==> src/rtl/fractal_sync_pkg.sv <==
// Shared types and helpers for the fractal-sync port arbiter.
// Latency: n/a (types and a pure function only).
// Backpressure: n/a.
package fractal_sync_pkg;

    // Per-requester slot state: free, waiting for a grant, waiting for a response.
    typedef enum logic [1:0] {
        ARB_IDLE = 2'd0,
        ARB_PEND = 2'd1,
        ARB_WAIT = 2'd2
    } fsync_arb_state_e;

    // Index that lies 'off' places after 'base' in a ring of 'n' entries.
    function automatic int unsigned rr_wrap(input int unsigned base,
                                            input int unsigned off,
                                            input int unsigned n);
        return (base + off) % n;
    endfunction

endpackage

==> src/rtl/fractal_sync_rr_arbiter.sv <==
// Round-robin pick among N requests, starting just after a pointer held by the parent.
// Latency: purely combinational.
// Backpressure: none; the parent decides when a grant takes effect.
//   req     : requests, one bit per requester
//   ptr     : index of the last grantee
//   gnt     : one-hot grant, gnt_idx its index, any_gnt set when gnt is non-zero
module fractal_sync_rr_arbiter
    import fractal_sync_pkg::*;
#(
    parameter int N  = 4,
    parameter int IW = $clog2(N)
) (
    input  logic [N-1:0]  req,
    input  logic [IW-1:0] ptr,
    output logic [N-1:0]  gnt,
    output logic [IW-1:0] gnt_idx,
    output logic          any_gnt
);

    int unsigned cand;

    // Offsets 1..N visit every index once, the pointer itself last,
    // so the previous grantee has the lowest priority.
    always_comb begin
        gnt     = '0;
        gnt_idx = '0;
        any_gnt = 1'b0;
        cand    = 0;
        for (int k = 1; k <= N; k++) begin
            cand = rr_wrap(32'(ptr), 32'(k), 32'(N));
            if (!any_gnt && req[cand]) begin
                any_gnt   = 1'b1;
                gnt[cand] = 1'b1;
                gnt_idx   = IW'(cand);
            end
        end
    end

endmodule

==> src/rtl/fractal_sync_port_arbiter.sv <==
// Shares one fractal-sync upstream port among N_REQ requesters: one pending request per
// requester, round-robin grant, tag-routed responses, per-requester timeout.
// Latency: accept at edge t -> upstream request in cycle t+2; response at edge e -> rsp pulse after e.
// Backpressure: req_ready_o low while a requester's slot is busy; the upstream side has none.
//   req_valid_i/req_level_i/req_ready_o : per-requester request handshake, level flattened
//   rsp_valid_o/rsp_error_o             : per-requester one-cycle response pulse and error flag
//   up_req_*                            : registered upstream request, tagged with requester index
//   up_rsp_*                            : upstream response, routed by tag
//   spurious_o                          : pulse when a response matches no waiting requester
module fractal_sync_port_arbiter
    import fractal_sync_pkg::*;
#(
    parameter  int N_REQ   = 4,
    parameter  int LVL_W   = 4,
    parameter  int TIMEOUT = 1024,
    localparam int ID_W    = $clog2(N_REQ)
) (
    input  logic                   clk_i,
    input  logic                   rst_i,
    input  logic [N_REQ-1:0]       req_valid_i,
    input  logic [N_REQ*LVL_W-1:0] req_level_i,
    output logic [N_REQ-1:0]       req_ready_o,
    output logic [N_REQ-1:0]       rsp_valid_o,
    output logic [N_REQ-1:0]       rsp_error_o,
    output logic                   up_req_valid_o,
    output logic [LVL_W-1:0]       up_req_level_o,
    output logic [ID_W-1:0]        up_req_id_o,
    input  logic                   up_rsp_valid_i,
    input  logic [ID_W-1:0]        up_rsp_id_i,
    input  logic                   up_rsp_error_i,
    output logic                   spurious_o
);

    // Timer must be able to hold TIMEOUT; keep at least one bit when timeout is disabled.
    localparam int          TW      = (TIMEOUT > 0) ? $clog2(TIMEOUT + 1) : 1;
    localparam int unsigned TO_LAST = (TIMEOUT > 0) ? TIMEOUT - 1 : 0;

    logic [N_REQ-1:0]       idle_v;
    logic [N_REQ-1:0]       pend_v;
    logic [N_REQ-1:0]       rsp_hit;
    logic [N_REQ*LVL_W-1:0] level_flat;

    logic [ID_W-1:0]        ptr_q;
    logic [N_REQ-1:0]       gnt;
    logic [ID_W-1:0]        gnt_idx;
    logic                   any_gnt;

    fractal_sync_rr_arbiter #(
        .N  (N_REQ),
        .IW (ID_W)
    ) u_rr (
        .req     (pend_v),
        .ptr     (ptr_q),
        .gnt     (gnt),
        .gnt_idx (gnt_idx),
        .any_gnt (any_gnt)
    );

    assign req_ready_o = idle_v;

    for (genvar i = 0; i < N_REQ; i++) begin : g_req
        fsync_arb_state_e state_q, state_d;
        logic [LVL_W-1:0] level_q;
        logic [TW-1:0]    timer_q;
        logic             is_idle, is_pend, is_wait;
        logic             hit, to_hit;
        logic             rsp_vld_q, rsp_err_q;

        // A response only counts for a requester that is actually waiting on it.
        assign hit    = up_rsp_valid_i && (up_rsp_id_i == ID_W'(i)) && is_wait;
        // A response landing in the timeout cycle takes precedence.
        assign to_hit = (TIMEOUT != 0) && is_wait && !hit && (timer_q == TW'(TO_LAST));

        always_ff @(posedge clk_i) begin
            if (rst_i) begin
                state_q <= ARB_IDLE;
            end else begin
                state_q <= state_d;
            end
        end

        always_comb begin
            state_d = state_q;
            case (state_q)
                ARB_IDLE: if (req_valid_i[i])  state_d = ARB_PEND;
                ARB_PEND: if (gnt[i])          state_d = ARB_WAIT;
                ARB_WAIT: if (hit || to_hit)   state_d = ARB_IDLE;
                default:                       state_d = ARB_IDLE;
            endcase
        end

        always_comb begin
            is_idle = (state_q == ARB_IDLE);
            is_pend = (state_q == ARB_PEND);
            is_wait = (state_q == ARB_WAIT);
        end

        always_ff @(posedge clk_i) begin
            if (rst_i) begin
                level_q   <= '0;
                timer_q   <= '0;
                rsp_vld_q <= 1'b0;
                rsp_err_q <= 1'b0;
            end else begin
                if (is_idle && req_valid_i[i]) begin
                    level_q <= req_level_i[i*LVL_W +: LVL_W];
                end
                // Clear on entry to WAIT, then count every WAIT cycle, saturating.
                if (is_pend && gnt[i]) begin
                    timer_q <= '0;
                end else if (is_wait && (timer_q != '1)) begin
                    timer_q <= timer_q + 1'b1;
                end
                rsp_vld_q <= hit || to_hit;
                rsp_err_q <= hit ? up_rsp_error_i : to_hit;
            end
        end

        assign idle_v[i]                       = is_idle;
        assign pend_v[i]                       = is_pend;
        assign rsp_hit[i]                      = hit;
        assign level_flat[i*LVL_W +: LVL_W]    = level_q;
        assign rsp_valid_o[i]                  = rsp_vld_q;
        assign rsp_error_o[i]                  = rsp_err_q;
    end

    // Pointer, upstream request register and spurious-response flag.
    // Any response that hit no waiting requester (wrong state or out-of-range tag) is spurious.
    always_ff @(posedge clk_i) begin
        if (rst_i) begin
            ptr_q          <= ID_W'(N_REQ - 1);
            up_req_valid_o <= 1'b0;
            up_req_level_o <= '0;
            up_req_id_o    <= '0;
            spurious_o     <= 1'b0;
        end else begin
            if (any_gnt) begin
                ptr_q <= gnt_idx;
            end
            up_req_valid_o <= any_gnt;
            up_req_id_o    <= any_gnt ? gnt_idx : '0;
            up_req_level_o <= any_gnt ? level_flat[int'(gnt_idx)*LVL_W +: LVL_W] : '0;
            spurious_o     <= up_rsp_valid_i && !(|rsp_hit);
        end
    end

endmodule

==> config.mk <==
export PLATFORM = ihp-sg13g2
export DESIGN_NAME = fractal_sync_port_arbiter
export DESIGN_NICKNAME = d
export VERILOG_FILES = /design/src/rtl/fractal_sync_pkg.sv /design/src/rtl/fractal_sync_rr_arbiter.sv /design/src/rtl/fractal_sync_port_arbiter.sv
export SDC_FILE = /design/constraint.sdc
export NUM_CORES = 1
export LEC_CHECK = 0
export ABC_AREA = 1
export BUFFER_PORTS_ARGS = -buffer_cell sg13g2_buf_4
export CAP_MARGIN = 20
export CORE_ASPECT_RATIO = 1.4
export CORE_MARGIN = 35
export CORE_UTILIZATION = 29
export DETAILED_ROUTE_END_ITERATION = 8
export GPL_TIMING_DRIVEN = 0
export PLACE_DENSITY = 0.43
export SETUP_SLACK_MARGIN = 0.15
export SYNTH_ARGS = -nofsm -noshare
export SYNTH_HDL_FRONTEND = slang
export SYNTH_HIERARCHICAL = 1
export SYNTH_SLANG_ARGS = --single-unit
==> constraint.sdc <==
create_clock -name clk_i -period 1.7 [get_ports clk_i]
set_input_delay 0.17 -clock clk_i [delete_from_list [all_inputs] [get_ports clk_i]]
set_output_delay 0.17 -clock clk_i [all_outputs]
set_load 0.05 [all_outputs]
# Word-level counts from Yosys, hierarchy flattened
# Cells that the tools add are included.
# word_totals
inputBits	26
reg_bits	86
word_cells	188
# classes
bitwise	4
eq_ne	31
n_mux	48
shift	1
n_reduce_logical	63
magnitude_cmp	8
n_addsub	8
# ops
operator	count
$add A11 B1 Y11 const B	4
$eq A11 B10 Y1 const B	4
$ne A11 B11 Y1 const B	4
$logic_and A1 B1 Y1	36
$mux W2	16
$pmux W2 S3	4
$mux W1	16
$mux W4	4
$ne A2 B2 Y1 const B	8
$shiftx A16 B5 Y4	1
$eq A2 B2 Y1 const B	6
$lt A2 B3 Y1 const B	4
$or A4 B4 Y4	3
$reduce_and A3 Y1	4
$eq A2 B1 Y1 const B	5
$logic_not A2 Y1	5
$reduce_or A2 Y1	5
$bmux W1 S2	4
$demux W1 S2	4
$ge A2 B1 Y1 const B	4
$logic_not A1 Y1	8
$ne A2 B1 Y1 const B	4
$add A2 B1 Y2 const B	2
$add A2 B2 Y2 const B	2
3 further kinds	6

# Logic depth before layout (Yosys ltp)
# Gate-level depths: netlist of run 1.
# depth
word_depth	15
mapped_depth	17
depth_no_buf	16

# Hierarchy
# Netlist of run 1, hierarchy kept.
# by_module_without_submodules
mod	cells_per_inst	instances	area_per_inst_um2
fractal_sync_port_arbiter	511	1	7782.0
fractal_sync_rr_arbiter	77	1	705.8

# Least setup slack after synthesis of run 1
# No wires, ideal clock.
# synth_timing
kind	register -> register
from	reg g_req[3].state_q[0]
to	reg up_req_level_o[0]
n_path_buf	1
t_required_ps	1575
setup_time_ps	125
setup_slack_ps	239
arrival_time_ps	1335
stages_incl_launch_ff	14
cell_sequence	dfrbpq_1 -> nor2b_1 -> nand2_1 -> nand2_2 -> inv_2 -> nand2_2 -> nand3_1 -> nand2_1 -> nor2b_1 -> buf_1 -> inv_1 -> a21oi_1 -> o21ai_1 -> a21oi_1
# synth_between
elab_cells_between_ends	26
cone_classes	1 x eq/ne; 1 x shift; 16 x mux; 1 x bitwise; 7 x reduce/logical
# synth_lines
element	line	rtl
from (decl)	fractal_sync_port_arbiter.sv:62	fsync_arb_state_e state_q, state_d;
from (signal assigned)	fractal_sync_port_arbiter.sv:78	state_q <= state_d;
$eq A2 B1 Y1 (*)	fractal_sync_port_arbiter.sv:94	is_pend = (state_q == ARB_PEND);
via g_req[3].is_pend	fractal_sync_port_arbiter.sv:65	logic is_idle, is_pend, is_wait;
$bmux W1 S2	fractal_sync_rr_arbiter.sv:31	if (!any_gnt && req[cand]) begin
$mux W1 (implied by the code)	fractal_sync_rr_arbiter.sv:31	
$mux W1	fractal_sync_rr_arbiter.sv:31	
$logic_not A1 Y1	fractal_sync_rr_arbiter.sv:31	
$logic_and A1 B1 Y1	fractal_sync_rr_arbiter.sv:31	
$mux W1	fractal_sync_rr_arbiter.sv:31	
$logic_not A1 Y1	fractal_sync_rr_arbiter.sv:31	
$logic_and A1 B1 Y1	fractal_sync_rr_arbiter.sv:31	
$mux W1	fractal_sync_rr_arbiter.sv:31	
$logic_not A1 Y1	fractal_sync_rr_arbiter.sv:31	
$logic_and A1 B1 Y1	fractal_sync_rr_arbiter.sv:31	
$mux W2 (*)	fractal_sync_rr_arbiter.sv:31	
via gnt_idx[0]	fractal_sync_port_arbiter.sv:45	logic [ID_W-1:0] gnt_idx;
$shiftx A16 B5 Y4 (*)	fractal_sync_port_arbiter.sv:142	up_req_level_o <= any_gnt ? level_flat[int'(gnt_idx)*LVL_W +: LVL_W] : '0;
to (signal assigned)	fractal_sync_port_arbiter.sv:142	
to (decl)	fractal_sync_port_arbiter.sv:26	output logic [LVL_W-1:0] up_req_level_o,
# The timed path passes the listed nets; every way through them passes the cells marked *. The select of a mux whose other input is x is not followed.
# A chain may end at the register's enable or synchronous reset.

# Worst setup path in the final report of run 1
# layout_timing
from	reg ptr_q[0]
to	reg up_req_level_o[2]
# layout_between
elab_cells_between_ends	29
cone_classes	4 x add/sub; 1 x shift; 16 x mux; 1 x bitwise; 7 x reduce/logical
# layout_lines
element	line	rtl
from (decl)	fractal_sync_port_arbiter.sv:43	logic [ID_W-1:0] ptr_q;
from (signal assigned)	fractal_sync_port_arbiter.sv:131	ptr_q <= ID_W'(N_REQ - 1);
from (signal assigned)	fractal_sync_port_arbiter.sv:138	ptr_q <= gnt_idx;
$add A2 B1 Y2	fractal_sync_pkg.sv:17	return (base + off) % n;
$bmux W1 S2	fractal_sync_rr_arbiter.sv:31	
$mux W1 (implied by the code)	fractal_sync_rr_arbiter.sv:31	
$mux W1	fractal_sync_rr_arbiter.sv:31	
$logic_not A1 Y1	fractal_sync_rr_arbiter.sv:31	
$logic_and A1 B1 Y1	fractal_sync_rr_arbiter.sv:31	
$mux W1	fractal_sync_rr_arbiter.sv:31	
$logic_not A1 Y1	fractal_sync_rr_arbiter.sv:31	
$logic_and A1 B1 Y1	fractal_sync_rr_arbiter.sv:31	
$mux W1	fractal_sync_rr_arbiter.sv:31	
$logic_not A1 Y1	fractal_sync_rr_arbiter.sv:31	
$logic_and A1 B1 Y1	fractal_sync_rr_arbiter.sv:31	
$mux W2 (*)	fractal_sync_rr_arbiter.sv:31	
via gnt_idx[0]	fractal_sync_port_arbiter.sv:45	
$shiftx A16 B5 Y4 (*)	fractal_sync_port_arbiter.sv:142	
# Marked as above.

==> flow_metrics.py, run 1 <==
metrics = {
    "floorplanning": {
        "die_w_um": 215,
        "die_area_um2": 58500,
        "fp.coreArea_um2": 28400,
        "start_util_pct": 29.9,
        "chipHeight_um": 272,
        "nWellTaps": 0,
        "io_pins": 46,
        "row_count": 52,
    },
    "timing": {
        "finalHoldViolCount": 0,
        "rsz0062_at_grt": "yes",
        "tightest_slew_ns": 0.332,
        "timing.final.crit_period_ns": 1.54,
        "fin_tns_setup_ns": 0,
        "finalMaxSlewViolations": 0,
        "maxSlewHeadroom_pct": 86.8,
        "drv_fanout": 1,
        "fin_worst_skew_ns": 0.00492,
        "period_share_pct": 90.3,
        "setup_violations": 0,
        "hold_ws_ns": 0.0279,
        "fmax_ghz": 0.651,
    },
    "grt": {
        "grt_max_degree": 17,
        "grt_pass1_wl_um": 27000,
        "grt_pass1_vias": 4194,
        "metal4_usage_pct": 0.0149,
        "antenna_found_initial": 0,
        "grt-ovfl-total": 0,
        "use_metal3_pct": 5.82,
        "grt.busiest_layer": "Metal2",
        "grt_use_metal2_pct": 11.0,
        "grtUsageTotal_pct": 4.08,
    },
    "routing": {
        "wl_um": 17800,
        "vias": 4143,
        "drtIter0Drc": 170,
        "wire_per_inst_um": 21.9,
        "ant_nets": 0,
        "drc_errors": 0,
        "drtPass1Iterations": 4,
        "viasPerCell": 5.09,
    },
    "cells_and_area": {
        "area_delta_synth_final_pct": 36.2,
        "seq_area_um2": 4220,
        "layout_common_cells": "tiehi (86), dfrbpq_1 (82), nand2_1 (81), a21oi_1 (80), buf_1 (73)",
        "antenna_cells": 0,
        "multi_input_area_um2": 3850,
        "drive_gt1_share_pct": 22.5,
        "final_area_um2": 11600,
        "nets": 832,
        "layout_commonest_cell": "tiehi",
        "n_fill_cell": 1841,
    },
    "power": {
        "ir_worst_vdd_uv": 16800,
        "power.total_w": 0.00768,
        "powerDensity_nw_per_um2": 664,
        "p_leak_nw": 1110,
    },
    "setup_path": {
        "start_kind": "flop",
        "cp_max_fo": 5,
        "arrival_ns": 1.70,
        "critPathCapture": "up_req_level_o[2]",
        "crit_path_end_kind": "flop",
        "cp.required_ns": 1.87,
        "ff2ff_path_depth": 16,
        "r2r-end": "up_req_level_o[2]",
        "rrSetupSlack_ns": 0.16,
        "r2r-start": "ptr_q[0]",
        "critical_path.startpoint": "ptr_q[0]",
        "worstSetupPathType": "reg2reg",
    },
    "placement": {
        "placed_area_um2": 9890,
        "port_buffers": 45,
        "routabilityCongestion": 0.483,
        "hpwl_um": 13600,
    },
    "clock_tree": {
        "path_clk_slew_ns": 0.03,
        "insertion_delay_ns": 0.29,
        "cts_buffers": 17,
        "htreeDepth": 4,
        "cts.sinks": 86,
        "tritoncts": "built",
        "ctsLongestPathBuffers": 2,
        "cts_root_buf": "buf_8",
    },
    "status": {
        "violations": "fanout limit",
        "status": "finished, violations left",
    },
    "logic_synthesis": {
        "synth_area_um2": 8490,
        "synth_seq_cells": 86,
        "ys_types": 27,
        "synth.avg_cell_area_um2": 14.4,
        "syn-instance-count": 588,
        "ys_warn_count": 4,
        "yosysSeqAreaShare_pct": 49.6,
    },
    "job": {
        "maxCapViolations": 0,
    },
    "worst_hold_path": {
        "hp-class": "in2reg",
    },
}
==> Yosys cell counts <==
cell type | number | share of area, %
tiehi | 1 | 0.086
buf_4 | 2 | 0.34
nand3_1 | 38 | 4.1
and2_1 | 4 | 0.43
nand2_2 | 20 | 2.6
a22oi_1 | 1 | 0.13
nor2b_1 | 15 | 1.6
o21ai_1 | 31 | 3.3
nor4_1 | 3 | 0.38
nor3_2 | 3 | 0.58
nand2b_1 | 11 | 1.2
xnor2_1 | 15 | 2.6
buf_8 | 1 | 0.28
buf_2 | 1 | 0.11
inv_1 | 63 | 4.0
buf_1 | 20 | 1.7
nor2_1 | 39 | 3.3
nor2_2 | 12 | 1.5
nor3_1 | 13 | 1.4
xor2_1 | 2 | 0.34
nor2b_2 | 1 | 0.15
a21oi_1 | 90 | 9.6
inv_2 | 4 | 0.34
dfrbpq_1 | 86 | 50
buf_16 | 1 | 0.53
nand2_1 | 105 | 9.0
nand4_1 | 6 | 0.77
==> layer usage <==
layer   routed length, um  up-vias
Metal5                  0        -
Metal2              10900     1780
Metal4                238        0
Metal1                  -     2323
Metal3               6670       40
==> per-stage QoR <==
| stage | setup slack, ns | cells | util, % |
|---|---|---|---|
| after global routing | 0.0471 | 814 | 40.7 |
| final | 0.165 | 814 | 40.7 |
| after floorplan | 0.239 | 673 | - |
| after detailed placement | -0.418 | 736 | 34.8 |
| after global placement | -0.202 | 718 | 34.4 |
| after CTS | 0.130 | 786 | 38.9 |
==> power by group <==
part | switching, W | internal (W)
Combinational | 0.00139 | 0.00110
Clock | 0.000668 | 0.00142
Sequential | 0.0000729 | 0.00303
Total | 0.00213 | 0.00555
==> cells by family after synthesis <==
family / Yosys count / share of synthesized area (%)
buf+inv: 92 / 7.35
xor+xnor: 17 / 2.91
compound gates: 122 / 13.1
other cells: 1 / 0.0855
simple gates: 270 / 27.0
flops: 86 / 49.6
==> worst min-delay path by stage <==
stage | startpoint | endpoint | depth (start not counted)
global placement | g_req[0].timer_q[4] | g_req[0].timer_q[4] | 2
finish | rst_i | up_req_valid_o | 2
CTS | rst_i | up_req_valid_o | 2
detailed placement | g_req[0].timer_q[4] | g_req[0].timer_q[4] | 2
global route | rst_i | up_req_valid_o | 2
floorplan | rst_i | up_req_valid_o | 1
==> state kept, by name, indices dropped and copies added, names as in the netlist <==
register and cells:
g_req.timer_q 44, g_req.level_q 16, g_req.state_q 8, g_req.rsp_err_q 4, g_req.rsp_vld_q 4, up_req_level_o 4
ptr_q 2, up_req_id_o 2, spurious_o 1, up_req_valid_o 1
==> critical path, cell delays in order (launching register included) <==
cell	delay [ns]
dfrbpq_2	0.22
buf_8	0.09
buf_1	0.07
nand2_2	0.06
inv_2	0.04
nor2_2	0.03
nand2_2	0.04
nand2_2	0.09
nor2_2	0.10
nand2_1	0.08
nor2b_2	0.09
buf_2	0.08
buf_8	0.08
buf_1	0.06
buf_1	0.08
o21ai_1	0.11
a21oi_1	0.08
==> area by class of cell <==
cell class | instances | share of cell area (%)
plain buffers | 25 | 2.34
clock buffers | 17 | 6.48
clock inverters | 10 | 0.471
inverters | 67 | 3.61
multi-input cells | 409 | 33.3
flip-flops and latches | 86 | 36.5
tie cells | 86 | 5.40
repair buffers | 114 | 11.9
==> what timing repair did <==
action	in CTS	in global routing
hold buffers	0	0
pin swaps	7	28
gates resized for setup	41	55
setup buffers	23	28
endpoints found under the setup margin	52	47
No activity file was read; power rests on OpenSTA's default activity.
==> inputs of run 2 (changes only) <==
--- a/config.mk
+++ b/config.mk
@@ -10,10 +10,10 @@
 export CAP_MARGIN = 20
 export CORE_ASPECT_RATIO = 1.4
 export CORE_MARGIN = 35
-export CORE_UTILIZATION = 29
+export CORE_UTILIZATION = 35
 export DETAILED_ROUTE_END_ITERATION = 8
 export GPL_TIMING_DRIVEN = 0
-export PLACE_DENSITY = 0.43
+export PLACE_DENSITY = 0.5
 export SETUP_SLACK_MARGIN = 0.15
 export SYNTH_ARGS = -nofsm -noshare
 export SYNTH_HDL_FRONTEND = slang
==> flow_metrics.py, run 2 (synthesis gave the netlist of run 1 again) <==
metrics = {
    "power": {
        "p_switching_w": 0.00204,
        "p_leak_nw": 831,
        "pwr-share-clk_pct": 28.0,
        "powerDensity_nw_per_um2": 657,
        "power.internal_w": 0.00539,
        "sw_frac_of_total_pct": 27.5,
        "ir_worst_vdd_uv": 14000,
        "combPwrFrac_pct": 30.3,
        "seq_power_share_pct": 41.6,
    },
    "cells_and_area": {
        "layout_common_cells": "nand2_1 (86), tiehi (86), a21oi_1 (81), dfrbpq_1 (81), inv_1 (67)",
        "regMostFlops": "g_req.timer_q",
        "final_area_um2": 11300,
        "largest_reg_flops": 44,
        "n_fill_cell": 1504,
        "antenna_cells": 0,
        "area_delta_synth_final_pct": 33.5,
        "reg.largest.list": "g_req.timer_q (44), g_req.level_q (16), g_req.state_q (8)",
        "nets": 818,
        "final_cells": 800,
        "drive_gt1_share_pct": 21.6,
    },
    "grt": {
        "grt.busiest_layer": "Metal2",
        "use_metal3_pct": 5.64,
        "antenna_found_initial": 0,
        "grt_pass1_vias": 4023,
        "grtUsageTotal_pct": 4.39,
        "grt_max_degree": 17,
        "grt_pass1_wl_um": 25900,
        "metal4_usage_pct": 0,
        "grt-ovfl-total": 0,
        "grt_use_metal2_pct": 12.7,
    },
    "routing": {
        "viasPerCell": 5.17,
        "wl_um": 16900,
        "ant_nets": 0,
        "drc_errors": 0,
        "drtIter0Drc": 130,
        "wire_per_inst_um": 21.2,
        "drtPass1Iterations": 5,
        "vias": 4134,
    },
    "timing": {
        "fin_tns_setup_ns": 0,
        "finalMaxSlewViolations": 0,
        "drv_fanout": 1,
        "finalHoldViolCount": 0,
        "tightest_slew_ns": 0.338,
        "setup_violations": 0,
        "maxSlewHeadroom_pct": 86.5,
        "fmax_ghz": 0.657,
        "period_share_pct": 89.6,
        "worst_slack_ns": 0.177,
        "timing.final.crit_period_ns": 1.52,
        "fin_worst_skew_ns": 0.00602,
        "rsz0062_at_grt": "yes",
    },
    "setup_path": {
        "r2r-start": "ptr_q[0]",
        "rrSetupSlack_ns": 0.18,
        "worstSetupPathType": "reg2reg",
        "crit_path_frequent_cell": "nand2_2",
        "r2r-end": "up_req_level_o[2]",
        "cp_top_family": "buffers and inverters",
        "crit_path_end_kind": "flop",
        "cp.required_ns": 1.87,
        "path_buf_inv": 8,
        "arrival_ns": 1.69,
        "cp_slowest_cell": "dfrbpq_2",
        "cp_max_fo": 8,
        "worstPathCellList": "buf_2 > inv_4 > nand2_2 > nand2_2 > inv_2 > nand2_2 > nor2_2 > nand2_2 > inv_4 > nor3_1 > nor2b_1 > buf_2 > buf_8 > inv_4 > buf_8 > a21oi_2 > o21ai_1 > a21oi_1",
        "ff2ff_path_depth": 18,
        "start_kind": "flop",
        "max_stage_delay_ns": 0.21,
    },
    "job": {
        "maxCapViolations": 0,
    },
    "floorplanning": {
        "fp.coreArea_um2": 23900,
        "io_pins": 46,
        "die_area_um2": 51300,
        "die_w_um": 202,
        "row_count": 48,
        "start_util_pct": 35.6,
        "nWellTaps": 0,
        "chipHeight_um": 254,
    },
    "clock_tree": {
        "insertion_delay_ns": 0.30,
        "path_clk_slew_ns": 0.03,
        "cts_root_buf": "buf_8",
        "cts_buffers": 17,
        "htreeDepth": 4,
        "cts.sinks": 86,
        "cts_hold_buf": 0,
        "ctsLongestPathBuffers": 2,
        "tritoncts": "built",
    },
    "placement": {
        "routabilityCongestion": 0.481,
        "placedCellCount": 736,
        "placed_area_um2": 9890,
        "port_buffers": 45,
        "hpwl_um": 13000,
        "pre_cts_slack_ns": -0.388,
    },
    "worst_hold_path": {
        "hp-class": "in2reg",
        "worstHoldStart": "rst_i",
        "hold_end": "up_req_valid_o",
        "holdPathStages": 2,
    },
    "status": {
        "status": "finished, violations left",
        "violations": "fanout limit",
    },
}
[run 2: changes by cell type in the layout (fill, tap and decap cells not counted), moves of 2 or more]
cell | previous run | this run
buf_1 | 73 | 58
nand2_1 | 81 | 86
nand2_2 | 44 | 39
inv_2 | 7 | 3
buf_16 | 20 | 17
inv_1 | 64 | 67
buf_2 | 7 | 9
buf_8 | 9 | 11
inv_4 | 5 | 7
nor2b_1 | 10 | 12
nor2b_2 | 6 | 4
nor3_1 | 8 | 10
nor3_2 | 8 | 6
[run 2: metal layers]
metal	wire length, um	vias up
Metal3	5880	81
Metal5	12	-
Metal4	460	2
Metal1	-	2304
Metal2	10600	1747
[run 2: cell type report]
| type | instances | area [um2] | share of cell area (%) |
|---|---|---|---|
| flip-flops and latches | 86 | 4220 | 37.3 |
| repair buffers | 100 | 1210 | 10.7 |
| clock buffers | 17 | 749 | 6.61 |
| multi-input cells | 409 | 3810 | 33.6 |
| clock inverters | 10 | 54.4 | 0.480 |
| tie cells | 86 | 624 | 5.51 |
| plain buffers | 25 | 256 | 2.26 |
| inverters | 67 | 408 | 3.60 |
[run 2: metrics by stage]
step / hold slack, ns / total power, W / utilization (%)
global route: 0.00909 / 0.00782 / 47.5
CTS: 0.0282 / 0.00722 / 45.9
detailed placement: 0.277 / 0.00484 / 41.4
floorplan: 0.234 / 0.00430 / -
global placement: 0.271 / 0.00477 / 40.9
finish: 0.0348 / 0.00744 / 47.5
[run 2: power groups by stage]
stage	Clock [W]	Sequential (W)	Combinational, W
3_3_place_gp	0	0.00311	0.00166
4_1_cts	0.00215	0.00310	0.00198
2_1_floorplan	0	0.00317	0.00113
5_1_grt	0.00223	0.00311	0.00248
3_5_place_dp	0	0.00312	0.00172
6_report	0.00209	0.00310	0.00225
[run 2: how the worst max path moves through the flow]
stage	startpoint	endpoint	slack, ns	depth (start not counted)
after CTS	ptr_q[0]	g_req[2].timer_q[8]	0.15	17
after global routing	ptr_q[0]	up_req_level_o[2]	0.05	18
after global placement	g_req[3].state_q[0]	up_req_level_o[0]	-0.16	13
after detailed placement	ptr_q[0]	up_req_level_o[2]	-0.39	16
final	ptr_q[0]	up_req_level_o[2]	0.18	18
after floorplan	g_req[3].state_q[0]	up_req_level_o[0]	0.24	13
[run 2: what timing repair did]
action / in CTS / in global routing
gates cloned: 0 / 0
endpoints found under the setup margin: 52 / 42
setup buffers: 16 / 21
resized for setup: 32 / 50
pin swaps: 1 / 21
==> inputs of run 3 (changes only) <==
--- a/config.mk
+++ b/config.mk
@@ -8,7 +8,7 @@
 export ABC_AREA = 1
 export BUFFER_PORTS_ARGS = -buffer_cell sg13g2_buf_4
 export CAP_MARGIN = 20
-export CORE_ASPECT_RATIO = 1.4
+export CORE_ASPECT_RATIO = 1.25
 export CORE_MARGIN = 35
 export CORE_UTILIZATION = 35
 export DETAILED_ROUTE_END_ITERATION = 8
==> constraint.sdc (replaced) <==
create_clock -name clk_i -period 1.5 [get_ports clk_i]
set_input_delay 0.15 -clock clk_i [delete_from_list [all_inputs] [get_ports clk_i]]
set_output_delay 0.15 -clock clk_i [all_outputs]
set_load 0.05 [all_outputs]
==> flow_metrics.py, run 3 (synthesis gave the netlist of run 1 again) <==
metrics = {
    "status": {
        "status": "finished, violations left",
        "violations": "fanout limit, setup timing",
    },
    "floorplanning": {
        "io_pins": 46,
        "nWellTaps": 0,
        "start_util_pct": 35.8,
        "die_w_um": 209,
        "chipHeight_um": 244,
        "die_area_um2": 51100,
        "row_count": 45,
        "fp.coreArea_um2": 23700,
    },
    "placement": {
        "port_buffers": 45,
        "hpwl_um": 12900,
        "routabilityCongestion": 0.492,
        "pre_cts_slack_ns": -0.556,
        "placed_area_um2": 9900,
    },
    "setup_path": {
        "r2r-end": "g_req[3].state_q[1]",
        "crit_path_frequent_cell": "nand2_2",
        "path_buf_inv": 8,
        "arrival_ns": 1.75,
        "critical_path.startpoint": "ptr_q[0]",
        "ff2ff_path_depth": 17,
        "worstSetupPathType": "reg2reg",
        "r2r-start": "ptr_q[0]",
        "max_stage_delay_ns": 0.22,
        "cp.required_ns": 1.67,
        "crit_path_end_kind": "flop",
        "start_kind": "flop",
        "cp_num_cells": 17,
        "cp_max_fo": 8,
        "cp_top_family": "buffers and inverters",
        "worstPathCellList": "buf_16 > buf_16 > nand2_2 > nand2_2 > inv_2 > nand2_2 > nand3_1 > buf_2 > nor2_2 > buf_1 > nand2_2 > nand3_1 > nand2_2 > buf_1 > buf_1 > buf_1 > a21oi_1",
        "critPathCapture": "g_req[3].state_q[1]",
        "rrSetupSlack_ns": -0.08,
        "cp_slowest_cell": "dfrbpq_2",
    },
    "grt": {
        "grt-ovfl-total": 0,
        "grtUsageTotal_pct": 4.68,
        "use_metal3_pct": 6.60,
        "antenna_found_initial": 0,
        "grt.busiest_layer": "Metal2",
        "metal4_usage_pct": 0.0603,
        "grt_pass1_vias": 4371,
        "grt_use_metal2_pct": 12.8,
        "grt_max_degree": 17,
        "grt_pass1_wl_um": 27900,
    },
    "worst_hold_path": {
        "worstHoldStart": "up_rsp_valid_i",
        "hp-class": "in2reg",
    },
    "cells_and_area": {
        "layout_commonest_cell": "buf_1",
        "antenna_cells": 0,
        "nets": 873,
        "regMostFlops": "g_req.timer_q",
        "largest_reg_flops": 44,
        "reg.largest.list": "g_req.timer_q (44), g_req.level_q (16), g_req.state_q (8)",
        "layout_common_cells": "buf_1 (94), tiehi (86), dfrbpq_1 (83), nand2_1 (72), inv_1 (64)",
        "final_area_um2": 12200,
        "drive_gt1_share_pct": 29.6,
        "area_delta_synth_final_pct": 44.2,
    },
    "timing": {
        "timing.final.crit_period_ns": 1.58,
        "tightest_slew_ns": 0.390,
        "drv_fanout": 1,
        "fin_worst_skew_ns": 0.00632,
        "finalMaxSlewViolations": 0,
        "setup_violations": 27,
        "period_share_pct": 105,
        "fin_tns_setup_ns": -0.647,
        "rsz0062_at_grt": "yes",
        "fmax_ghz": 0.633,
        "maxSlewHeadroom_pct": 84.4,
        "worst_slack_ns": -0.0802,
        "finalHoldViolCount": 0,
    },
    "routing": {
        "wl_um": 18100,
        "drtPass1Iterations": 4,
        "vias": 4407,
        "wire_per_inst_um": 21.2,
        "viasPerCell": 5.15,
        "ant_nets": 0,
        "drtIter0Drc": 158,
        "drc_errors": 0,
    },
    "job": {
        "maxCapViolations": 0,
    },
    "clock_tree": {
        "insertion_delay_ns": 0.30,
        "tritoncts": "built",
        "cts_buffers": 17,
        "path_clk_slew_ns": 0.03,
        "ctsLongestPathBuffers": 2,
        "cts_root_buf": "buf_8",
        "cts.sinks": 86,
        "htreeDepth": 4,
    },
    "power": {
        "ir_worst_vdd_uv": 27500,
        "p_leak_nw": 781,
        "powerDensity_nw_per_um2": 759,
    },
}
==> run 3: cell type report <==
type,instances,area (um2)
fillers,1411,11400
clock buffers,17,749
plain buffers,25,278
inverters,67,425
tie cells,86,624
flip-flops and latches,86,4220
clock inverters,10,54.4
multi-input cells,409,4100
repair buffers,155,1790
==> run 3: timing repair <==
item	4_1_cts	5_1_grt
resized for setup	118	51
endpoints found under the hold margin	1	0
hold buffers	1	0
pin swaps	52	26
endpoints found under the setup margin	60	60
setup buffers	57	34
==> run 3: per-layer routing <==
layer   wire length, um  vias up
Metal4              484        0
Metal5                0        -
Metal2            10800     1898
Metal3             6820       94
Metal1                -     2415
==> run 3: worst min-delay path by stage <==
| stage | to | slack [ns] | depth (start not counted) |
|---|---|---|---|
| after floorplan | up_req_valid_o | 0.21 | 1 |
| after global placement | g_req[0].timer_q[4] | 0.27 | 2 |
| after detailed placement | g_req[1].timer_q[4] | 0.27 | 2 |
| after CTS | g_req[2].level_q[2] | 0.04 | 3 |
| after global routing | g_req[2].level_q[2] | 0.03 | 3 |
| final | spurious_o | 0.05 | 3 |
==> run 3: through the flow <==
step	instances	utilization, %	hold WS, ns	total power [W]
finish	855	51.7	0.0452	0.00929
global route	855	51.7	0.0328	0.00974
CTS	821	49.5	0.0357	0.00888
detailed placement	736	41.8	0.275	0.00549
global placement	718	41.3	0.271	0.00541
floorplan	673	-	0.214	0.00489
==> run 3: worst register-to-register path, stage by stage, from the launching register on <==
cell and delay, ns:
dfrbpq_2 0.22, buf_16 0.09, buf_16 0.07, nand2_2 0.05
nand2_2 0.06, inv_2 0.04, nand2_2 0.04, nand3_1 0.13
buf_2 0.14, nor2_2 0.11, buf_1 0.11, nand2_2 0.04
nand3_1 0.06, nand2_2 0.06, buf_1 0.07, buf_1 0.06
buf_1 0.06, a21oi_1 0.06
==> run 3: where the power goes <==
| part | switching, W | internal [W] |
|---|---|---|
| Combinational | 0.00179 | 0.00162 |
| Sequential | 0.0000806 | 0.00343 |
| Clock | 0.000752 | 0.00161 |
| Total | 0.00262 | 0.00666 |
